$ cat src/rtl/if_fetch_unit.sv
// Instruction-fetch front end: owns the PC, issues one outstanding imem request at a time,
// and holds the returned word in a one-entry buffer until IF/ID takes it (NOP bubble when empty).
module if_fetch_unit #(
  parameter int                       WORD_BITWIDTH = 32,
  parameter logic [WORD_BITWIDTH-1:0] RESET_PC      = '0,
  parameter logic [WORD_BITWIDTH-1:0] NOP_INSN      = WORD_BITWIDTH'(32'h0000_0013)
) (
  input  logic                     clk,
  input  logic                     rst,
  input  logic                     hz_write,
  input  logic                     redirect,
  input  logic [WORD_BITWIDTH-1:0] redirect_pc,
  output logic                     imem_req,
  output logic [WORD_BITWIDTH-1:0] imem_addr,
  input  logic                     imem_gnt,
  input  logic                     imem_rvalid,
  input  logic [WORD_BITWIDTH-1:0] imem_rdata,
  output logic [WORD_BITWIDTH-1:0] pc,
  output logic [WORD_BITWIDTH-1:0] instruction
);

  localparam logic [WORD_BITWIDTH-1:0] PC_STEP = WORD_BITWIDTH'(4);

  typedef enum logic [1:0] {IDLE, REQ, WAIT} state_t;

  state_t                     state;
  logic [WORD_BITWIDTH-1:0]   fetch_pc;
  logic [WORD_BITWIDTH-1:0]   req_pc;
  logic                       buf_valid;
  logic [WORD_BITWIDTH-1:0]   buf_pc;
  logic [WORD_BITWIDTH-1:0]   buf_insn;
  logic                       kill;
  logic                       consume;

  assign consume = buf_valid & ~hz_write;

  always_ff @(posedge clk) begin
    if (rst) begin
      state     <= IDLE;
      fetch_pc  <= RESET_PC;
      req_pc    <= '0;
      buf_valid <= 1'b0;
      buf_pc    <= '0;
      buf_insn  <= '0;
      kill      <= 1'b0;
    end else begin
      if (consume) buf_valid <= 1'b0;

      case (state)
        IDLE: begin
          if (!redirect && (!buf_valid || consume)) begin
            state  <= REQ;
            req_pc <= fetch_pc;
          end
        end
        REQ: begin
          if (imem_gnt) begin
            state <= WAIT;
            if (!kill && !redirect) fetch_pc <= fetch_pc + PC_STEP;
          end
        end
        WAIT: begin
          if (imem_rvalid) begin
            state <= IDLE;
            if (!kill && !redirect) begin
              buf_valid <= 1'b1;
              buf_pc    <= req_pc;
              buf_insn  <= imem_rdata;
            end else begin
              kill <= 1'b0;
            end
          end
        end
        default: state <= IDLE;
      endcase

      // A redirect never withdraws the pending request; it only marks its response as stale.
      if (redirect) begin
        fetch_pc  <= redirect_pc;
        buf_valid <= 1'b0;
        if (state == REQ || (state == WAIT && !imem_rvalid)) kill <= 1'b1;
      end
    end
  end

  assign imem_req    = (state == REQ);
  assign imem_addr   = req_pc;
  assign pc          = buf_valid ? buf_pc : '0;
  assign instruction = buf_valid ? buf_insn : NOP_INSN;

endmodule

$ cat config.mk
export PLATFORM = asap7
export DESIGN_NAME = if_fetch_unit
export DESIGN_NICKNAME = d
export VERILOG_FILES = /design/src/rtl/if_fetch_unit.sv
export SDC_FILE = /design/constraint.sdc
export NUM_CORES = 1
export LEC_CHECK = 0
export BUFFER_PORTS_ARGS = -buffer_cell BUFx2_ASAP7_75t_R
export CAP_MARGIN = 5
export CORE_MARGIN = 1
export CORE_UTILIZATION = 59
export CORNER = TC
export CTS_BUF_LIST = BUFx16f_ASAP7_75t_R
export CTS_CLUSTER_DIAMETER = 15
export CTS_CLUSTER_SIZE = 30
export DETAILED_ROUTE_END_ITERATION = 7
export GPL_TIMING_DRIVEN = 0
export PLACE_DENSITY = 0.87
export SYNTH_ARGS = -nofsm -noshare
export SYNTH_HDL_FRONTEND = slang
export SYNTH_SLANG_ARGS = --single-unit
$ cat constraint.sdc
# times in ps, capacitances in fF
create_clock -name clk -period 440 [get_ports clk]
set_input_delay 22 -clock clk [delete_from_list [all_inputs] [get_ports clk]]
set_output_delay 22 -clock clk [all_outputs]
set_load 0.5 [all_outputs]
==> run_results.csv, run 1 <==
group,metric,value,unit
global_route,overflow,0,
die,die_y,14.5,µm
timing,slew_viol_final,0,
timing,post-route-period-util,73.5,%
placed_design,dpl_cell_area,106,µm²
synth,synth_top_area_cell,"DFFHQNx1",
timing,clock_skew,5.22,ps
clock_network,cts_resized,0,
die,fp-row-count,45,
final_layout,drive_gt1_share,48.2,%
timing,finalSetupTns,0,ps
synth,post-synth-top-area-fraction,42.1,%
clock_network,cts_hold_buf,45,
timing,period_needed,323,ps
global_route,grt-busiest-layer,"M2",
clock_network,htreeDepth,4,
timing,worst_pin_slew,66.1,ps
drt,route.m3.wl,1080,µm
final_layout,nets,997,
hold_path,worstHoldPathType,"in -> reg",
critical_path,crit_fanout,10,
global_route,grtUsagem4,3.89,%
power_and_ir_drop,power_density,8000,nW/µm²
clock_network,clockRootBuffer,"BUFx16f",
placed_design,hpwl,1640,µm
die,core-area,151,µm²
global_route,m2_usage,28.0,%
critical_path,worstPathRequired,483,ps
critical_path,cp-start-kind,"flop",
clock_network,cts_tree,"done",
clock_network,clk_pin_slew,11,ps
synth,syn_avg_cell_area,0.131,µm²
final_layout,syn_to_final_growth,26.3,%
synth,synth_nets,768,
synth,synth_area_leaders,"DFFHQNx1 (42%), OA211x2 (14%), NAND2x1 (11%)",
placed_design,place_ws,117,ps
clock_network,numCtsBuffers,17,
global_route,grt.total_usage,12.7,%
synth,synth_seq_cells,132,
critical_path,crit_arrival,366,ps
drt,wl_m4,292,µm
drt,wirelength,2210,µm
timing,setup_ws,117,ps
timing,max_freq,3.09,GHz
clock_network,numClockSinks,132,
drt,routedWlPerCell,2.15,µm
global_route,grt_pass1_wl,3420,µm
drt,drt_iter0_drc,199,
die,io_pins,167,
synth,ys_warn_count,1,
synth,synth_cell_type_count,28,
flow_run,cap_violations,0,
drt,viasPerCell,7.33,
clock_network,cts_setup_buffers,0,
drt,drtAntennaViolNets,0,
clock_network,clock_path_buffers,2,
placed_design,place_congestion,0.593,
timing,setup_viol,0,
critical_path,path_class,"reg -> reg",
final_layout,layout_commonest_cell,"BUFx2",
power_and_ir_drop,power_leakage,108,nW
final_layout,diodes,0,
synth,synth_cells,698,
drt,drtPass1Iterations,4,
die,initial_utilization,60.7,%
final_layout,final_cell_mix,"BUFx2 (271), DFFHQNx1 (132), NAND2x1 (115)",
global_route,grt_pass1_vias,6871,
die,dieArea,209,µm²
global_route,grt_max_degree,17,
timing,rsz0062_at_grt,"false",
power_and_ir_drop,vdd_drop_max,0.00300,V
placed_design,portBuffers,165,
timing,finalHoldViolCount,0,
drt,num_vias,7523,
clock_network,clk_latency,58,ps
critical_path,critPathCaptureType,"flop",
global_route,m3_usage,26.1,%
synth,ys_seq_area_share,42.1,%
final_layout,design_area,116,µm²
synth,syn_area,91.5,µm²
run_status,status,"completed",
drt,wl_m2,752,µm
drt,drc,0,
die,fp.dieW,14.5,µm
timing,slew-limit-headroom,79.3,%
[where the power goes]
group | switching (mW) | total (mW) | internal, mW | leakage [nW]
Combinational | 0.0532 | 0.108 | 0.0545 | 69.0
Clock | 0.155 | 0.424 | 0.269 | 9.31
Sequential | 0.0116 | 0.393 | 0.382 | 29.3
Total | 0.220 | 0.925 | 0.705 | 108
[critical path, cell delays in order, from the launching register on]
cell      delay [ps]
DFFHQNx1          67
OR4x1             42
BUFx3             27
OR3x1             35
BUFx3             29
OR4x1             44
XOR2x2            37
OA211x2           25
[final cells by class]
type | instances | area, µm²
repair buffers | 210 | 15.3
clock inverters | 12 | 0.700
clock buffers | 17 | 5.45
inverters | 43 | 1.88
flip-flops and latches | 132 | 38.5
multi-input cells | 456 | 46.0
fillers | 683 | 35.3
well taps | 90 | 2.62
plain buffers | 67 | 5.12
[Yosys cell counts]
cell type,count
AND3x1,10
NAND2x1,115
OA211x2,106
BUFx6f,2
AND2x2,12
AND5x1,1
BUFx2,61
AOI21x1,6
NOR3x1,4
AO32x1,11
DFFHQNx1,132
AO22x1,10
BUFx3,3
NOR2x1,85
OA21x2,13
INVx1,43
XOR2x2,4
OAI21x1,8
AO31x2,1
BUFx4f,1
XNOR2x2,3
OR5x1,8
AO21x1,5
AND4x1,1
OR4x1,17
OR3x1,23
OR2x2,9
AO221x1,4
[metal layers]
metal / vias up / part of all wire [%]
M1: 2861 / -
M2: 3917 / 34
M3: 651 / 49
M4: 94 / 13
M5: 0 / 3.7
M6: 0 / 0
M7: - / 0
[state kept, by name, indices dropped and copies added, names as in the netlist]
name       count
kill           1
state          2
fetch_pc      32
buf_pc        32
buf_valid      1
imem_addr     32
buf_insn      32
[through the flow]
stage,power [mW],hold slack [ps],utilization [%],cells
finish,0.925,2.83,76.6,1027
CTS,0.925,0.749,76.6,1027
global placement,0.499,47.3,70.4,953
global route,0.945,0.606,76.6,1027
floorplan,0.469,29.3,-,698
detailed placement,0.501,47.7,70.4,953
[path summary, 6_finish.rpt]
kind	startpoint	end	slack, ps	cells after the start
min reg2reg	imem_addr[26]$_SDFFE_PP0P_	buf_pc[26]$_SDFFE_PP0P_	74	2
max reg2reg	fetch_pc[2]$_SDFFE_PP0P_	fetch_pc[19]$_SDFFE_PP0P_	117	7
max	fetch_pc[2]$_SDFFE_PP0P_	fetch_pc[19]$_SDFFE_PP0P_	117	7
min	redirect_pc[18]	fetch_pc[18]$_SDFFE_PP0P_	3	3
[logic make-up after synthesis]
family,Yosys count,share of synthesized area [%]
AOI/OAI and AO/OA,164,20.9
xor gates and xnor gates,7,1.23
buffers and inverters,110,7.65
DFF,132,42.1
and+or+nand+nor,285,28.1
Power figures use the tool's default switching activity.
==> inputs of run 2 (changes only) <==
--- a/config.mk
+++ b/config.mk
@@ -8,14 +8,14 @@
 export BUFFER_PORTS_ARGS = -buffer_cell BUFx2_ASAP7_75t_R
 export CAP_MARGIN = 5
 export CORE_MARGIN = 1
-export CORE_UTILIZATION = 59
+export CORE_UTILIZATION = 50
 export CORNER = TC
 export CTS_BUF_LIST = BUFx16f_ASAP7_75t_R
 export CTS_CLUSTER_DIAMETER = 15
 export CTS_CLUSTER_SIZE = 30
 export DETAILED_ROUTE_END_ITERATION = 7
 export GPL_TIMING_DRIVEN = 0
-export PLACE_DENSITY = 0.87
+export PLACE_DENSITY = 0.79
 export SYNTH_ARGS = -nofsm -noshare
 export SYNTH_HDL_FRONTEND = slang
 export SYNTH_SLANG_ARGS = --single-unit
==> constraint.sdc (replaced) <==
# times in ps, capacitances in fF
create_clock -name clk -period 280 [get_ports clk]
set_input_delay 14 -clock clk [delete_from_list [all_inputs] [get_ports clk]]
set_output_delay 14 -clock clk [all_outputs]
set_load 0.5 [all_outputs]
==> run 2 against run 1 <==
  * The flow now finishes with violations (negative setup slack)
  * Clock power up 57%
  * Routed wire length up 1.2%
  * Flip-flop and latch count unchanged
  * Highest routed layer unchanged
  * Via count up 0.19%
  * Hold slack worse by 0.54 ps
  * Clock-buffer cell count unchanged
  * Largest cell class unchanged
  * Largest power group unchanged
  * Fmax up 11%
  * Non-clock buffer count up 48
  * Worst setup slack worse by 130 ps
==> run_results.csv, run 2 (synthesis gave the netlist of run 1 again) <==
group,metric,value,unit
global_route,overflow,0,
timing,setup_ws,-11.1,ps
critical_path,reg2reg_setup_slack,-11,ps
placed_design,place_congestion,0.556,
drt,drc,0,
drt,drtAntennaViolNets,0,
die,die_y,15.5,µm
die,fp-row-count,49,
timing,slew_viol_final,0,
drt,route.m3.wl,1080,µm
die,dieArea,241,µm²
final_layout,diodes,0,
clock_network,clockRootBuffer,"BUFx16f",
timing,slew-limit-headroom,79.7,%
global_route,grt_pass1_wl,3450,µm
drt,num_vias,7537,
critical_path,path_class,"reg -> reg",
critical_path,worstPathRequired,324,ps
drt,drt_iter0_drc,235,
final_layout,layout_commonest_cell,"BUFx2",
global_route,grt.total_usage,11.1,%
final_layout,final_cell_mix,"BUFx2 (270), DFFHQNx1 (129), NAND2x1 (115)",
critical_path,crit_arrival,335,ps
drt,wl_m2,822,µm
placed_design,hpwl,1640,µm
hold_path,worstHoldEndpoint,"fetch_pc[29]$_SDFFE_PP0P_",
timing,worst_pin_slew,65.1,ps
timing,setup_viol,6,
hold_path,worstHoldPathType,"in -> reg",
drt,wl_m4,261,µm
clock_network,clk_latency,59,ps
hold_path,min_from,"redirect_pc[29]",
timing,rsz0062_at_grt,"true",
timing,post-route-period-util,104,%
die,fp.dieW,15.5,µm
clock_network,clock_path_buffers,2,
final_layout,nets,1045,
placed_design,portBuffers,165,
hold_path,hold_depth,3,
clock_network,numCtsBuffers,17,
timing,fin_hold_ws,2.29,ps
critical_path,rr_endpoint,"fetch_pc[19]$_SDFFE_PP0P_",
critical_path,r2r_start,"fetch_pc[6]$_SDFFE_PP0P_",
timing,clock_skew,5.41,ps
power_and_ir_drop,vdd_drop_max,0.00579,V
critical_path,critPathCaptureType,"flop",
placed_design,dpl_cell_area,106,µm²
power_and_ir_drop,power_leakage,117,nW
drt,drtPass1Iterations,3,
timing,finalHoldViolCount,0,
global_route,grt_pass1_vias,6794,
power_and_ir_drop,fin_total_pwr,1.47,mW
drt,viasPerCell,6.95,
run_status,status,"finished with violations",
final_layout,drive_gt1_share,51.1,%
flow_run,cap_violations,0,
run_status,failed_checks,"negative setup slack",
drt,routedWlPerCell,2.06,µm
timing,max_freq,3.44,GHz
critical_path,rr_worst_depth,7,
timing,period_needed,291,ps
die,initial_utilization,51.2,%
die,io_pins,167,
critical_path,crit_fanout,6,
critical_path,cp-start-kind,"flop",
power_and_ir_drop,power_density,12200,nW/µm²
die,core-area,179,µm²
clock_network,htreeDepth,4,
clock_network,numClockSinks,132,
drt,wirelength,2230,µm
final_layout,syn_to_final_growth,31.9,%
clock_network,cts_tree,"done",
clock_network,clk_pin_slew,11,ps
final_layout,design_area,121,µm²
global_route,grt_max_degree,17,
run 2: changes by cell type in the layout (fill, tap and decap cells not counted), sizes merged:
cell and delta:
INV +1, BUF +48
run 2: metrics by stage:
stage                     TNS, ps  setup slack [ps]  instances  util [%]
after floorplan             -68.9             -24.4        698         -
after global placement      -1703             -42.3        961      59.6
after detailed placement    -1859             -43.0        961      59.6
after CTS                    -149             -23.1       1064      66.5
after global routing        -94.9             -19.6       1084      67.6
final                       -33.9             -11.1       1084      67.6
run 2: worst max path at each step:
stage                              from                         to  depth (start not counted)
6_report       fetch_pc[6]$_SDFFE_PP0P_  fetch_pc[19]$_SDFFE_PP0P_                          7
4_1_cts        fetch_pc[4]$_SDFFE_PP0P_  fetch_pc[19]$_SDFFE_PP0P_                          7
2_1_floorplan  fetch_pc[2]$_SDFFE_PP0P_  fetch_pc[19]$_SDFFE_PP0P_                          7
3_3_place_gp   fetch_pc[2]$_SDFFE_PP0P_  fetch_pc[19]$_SDFFE_PP0P_                          7
3_5_place_dp   fetch_pc[2]$_SDFFE_PP0P_  fetch_pc[19]$_SDFFE_PP0P_                          7
5_1_grt        fetch_pc[6]$_SDFFE_PP0P_  fetch_pc[19]$_SDFFE_PP0P_                          7
run 2: repair_timing:
action                     4_1_cts  5_1_grt
hold endpoints to repair        55        2
setup buffers                   12       19
pin swaps                        8       14
setup endpoints to repair      110      101
hold buffers                    61        2
resized for setup               31       13
run 2: final cells by class:
cell class | count | area, µm²
inverters | 43 | 1.90
clock inverters | 13 | 0.714
fillers | 942 | 57.8
multi-input cells | 456 | 46.1
plain buffers | 66 | 5.92
repair buffers | 259 | 19.3
clock buffers | 17 | 5.45
well taps | 98 | 2.86
flip-flops and latches | 132 | 38.5
run 2: where the power goes:
group          switching, mW  internal, mW  leakage (nW)  total, mW
Combinational         0.0874        0.0973          78.4      0.185
Clock                  0.244         0.423          9.29      0.667
Sequential            0.0164         0.600          29.5      0.616
run 2: worst max-delay path, cell delays in order (launching register included):
cell and delay, ps:
DFFHQNx1 47, BUFx3 25, OR3x1 37, OR3x1 40, BUFx6f 24, OR4x1 42, XOR2x2 35, OA211x2 25
run 2: layer usage:
layer  global-route usage (%)  part of all wire, %  vias to the layer above
M7                          0                    0                        -
M6                          0                    0                        0
M5                       2.99                  3.0                        0
M4                       3.49                   12                       91
M3                       22.1                   48                      523
M2                       25.5                   37                     3965
M1                          -                    -                     2958
==> inputs of run 3 (changes only) <==
--- a/config.mk
+++ b/config.mk
@@ -8,14 +8,14 @@
 export BUFFER_PORTS_ARGS = -buffer_cell BUFx2_ASAP7_75t_R
 export CAP_MARGIN = 5
 export CORE_MARGIN = 1
-export CORE_UTILIZATION = 50
+export CORE_UTILIZATION = 51
 export CORNER = TC
-export CTS_BUF_LIST = BUFx16f_ASAP7_75t_R
+export CTS_BUF_LIST = BUFx4_ASAP7_75t_R BUFx8_ASAP7_75t_R
 export CTS_CLUSTER_DIAMETER = 15
 export CTS_CLUSTER_SIZE = 30
 export DETAILED_ROUTE_END_ITERATION = 7
 export GPL_TIMING_DRIVEN = 0
-export PLACE_DENSITY = 0.79
+export PLACE_DENSITY = 0.8
 export SYNTH_ARGS = -nofsm -noshare
 export SYNTH_HDL_FRONTEND = slang
 export SYNTH_SLANG_ARGS = --single-unit
==> run 3 against run 2 <==
  * The flow still finishes with violations (negative setup slack)
  * Power is 9.6% lower
  * Die area is 1.7% lower
  * Worst setup slack better by 4.4 ps
  * Core utilization is 4.1 points higher
  * Sequential power is 0.8% lower
  * Non-clock buffer count is 99 higher
  * Routed wire length is 4.1% higher
  * Combinational power is 12% higher
  * Register-to-register slack better by 4 ps
==> run_results.csv, run 3 (synthesis gave the netlist of run 1 again) <==
group,metric,value,unit
power_and_ir_drop,vdd_drop_max,0.00419,V
run_status,failed_checks,"negative setup slack",
global_route,grt_pass1_wl,3580,µm
clock_network,clk_pin_slew,16,ps
critical_path,crit_fanout,6,
placed_design,place_inst,961,
final_layout,finalCoreUtilization,71.7,%
timing,post-route-period-util,102,%
clock_network,clock_path_buffers,2,
timing,clock_skew,4.70,ps
power_and_ir_drop,power_density,10500,nW/µm²
final_layout,syn_to_final_growth,38.2,%
final_layout,nets,1144,
drt,drtPass1Iterations,4,
final_layout,drive_gt1_share,55.9,%
flow_run,cap_violations,0,
clock_network,numClockSinks,132,
placed_design,portBuffers,165,
critical_path,cp-start-kind,"flop",
drt,viasPerCell,6.85,
clock_network,htreeDepth,4,
die,dieArea,237,µm²
critical_path,reg2reg_setup_slack,-7,ps
placed_design,place_congestion,0.577,
timing,setup_viol,2,
final_layout,diodes,0,
critical_path,critPathCaptureType,"flop",
hold_path,worstHoldPathType,"in -> reg",
timing,slew-limit-headroom,79.0,%
die,core-area,176,µm²
timing,finalHoldViolCount,0,
timing,period_needed,287,ps
drt,drtAntennaViolNets,0,
timing,rsz0062_at_grt,"true",
timing,worst_pin_slew,67.4,ps
die,io_pins,167,
final_layout,layout_commonest_cell,"BUFx2",
die,die_y,15.4,µm
drt,drc,0,
critical_path,worstPathRequired,344,ps
global_route,grt.total_usage,11.5,%
drt,routedWlPerCell,1.96,µm
critical_path,path_class,"reg -> reg",
run_status,status,"finished with violations",
power_and_ir_drop,power_leakage,121,nW
global_route,grt_pass1_vias,7382,
drt,wirelength,2320,µm
final_layout,multi_input_area,46.1,µm²
die,fp.dieW,15.4,µm
drt,num_vias,8109,
timing,fin_hold_ws,2.75,ps
final_layout,final_cell_mix,"BUFx2 (372), DFFHQNx1 (129), NAND2x1 (115)",
final_layout,stdcell_count,1183,
final_layout,register_area,38.5,µm²
timing,slew_viol_final,0,
clock_network,clockRootBuffer,"BUFx4",
placed_design,hpwl,1610,µm
critical_path,crit_arrival,351,ps
timing,setup_ws,-6.68,ps
die,initial_utilization,51.9,%
clock_network,cts_tree,"done",
clock_network,clk_latency,78,ps
final_layout,final.fill_count,859,
timing,max_freq,3.49,GHz
clock_network,numCtsBuffers,17,
global_route,grt_max_degree,17,
die,fp-row-count,49,
drt,drt_iter0_drc,143,
global_route,overflow,0,
run 3: routing by layer:
metal	vias to the layer above	GRT usage (%)	wire length, µm
M1	3156	-	-
M2	4219	26.3	856
M3	622	23.5	1140
M4	110	3.18	259
M5	2	3.08	69
M6	0	0	0
M7	-	0	0
run 3: final timing paths:
kind,depth (start not counted),startpoint,endpoint
hold reg to reg,2,imem_addr[24]$_SDFFE_PP0P_,buf_pc[24]$_SDFFE_PP0P_
setup reg to reg,6,fetch_pc[10]$_SDFFE_PP0P_,fetch_pc[19]$_SDFFE_PP0P_
hold / removal,4,imem_rdata[10],buf_insn[10]$_SDFFE_PP0P_
setup / recovery,6,fetch_pc[10]$_SDFFE_PP0P_,fetch_pc[19]$_SDFFE_PP0P_
run 3: layout make-up:
type                       count  share of cell area [%]
buffer                        65                    4.60
clock buffer                  27                    3.56
clock inverter                 3                   0.150
inverter                      43                    1.50
multi-input combinational    456                    36.4
sequential                   132                    30.5
tap                           98                    2.26
timing repair buffer         359                    21.0
run 3: critical path, stage by stage, from the launching register on:
cell and delay (ps):
DFFHQNx2 75, OR3x1 35, OR3x1 37, BUFx6f 24
OR4x1 42, XOR2x2 35, OA211x2 25
run 3: metrics by stage:
step	instance area, µm²	setup TNS [ps]	setup WS (ps)	power, mW
finish	126	-8.51	-6.68	1.33
global route	126	-27.8	-13.4	1.35
CTS	124	-169	-10.3	1.32
detailed placement	106	-1802	-41.4	0.787
global placement	106	-1697	-42.4	0.785
floorplan	91.5	-68.9	-24.4	0.737
run 3: where the power goes:
group / switching [mW] / internal [mW]
Clock: 0.200 / 0.308
Combinational: 0.0944 / 0.114
Sequential: 0.0154 / 0.595
run 3: what timing repair did:
item / in CTS / in global routing
hold buffers: 144 / 20
pin swaps: 10 / 12
setup endpoints to repair: 110 / 118
gates resized for setup: 23 / 20
setup buffers: 24 / 6
endpoints found under the hold margin: 68 / 20
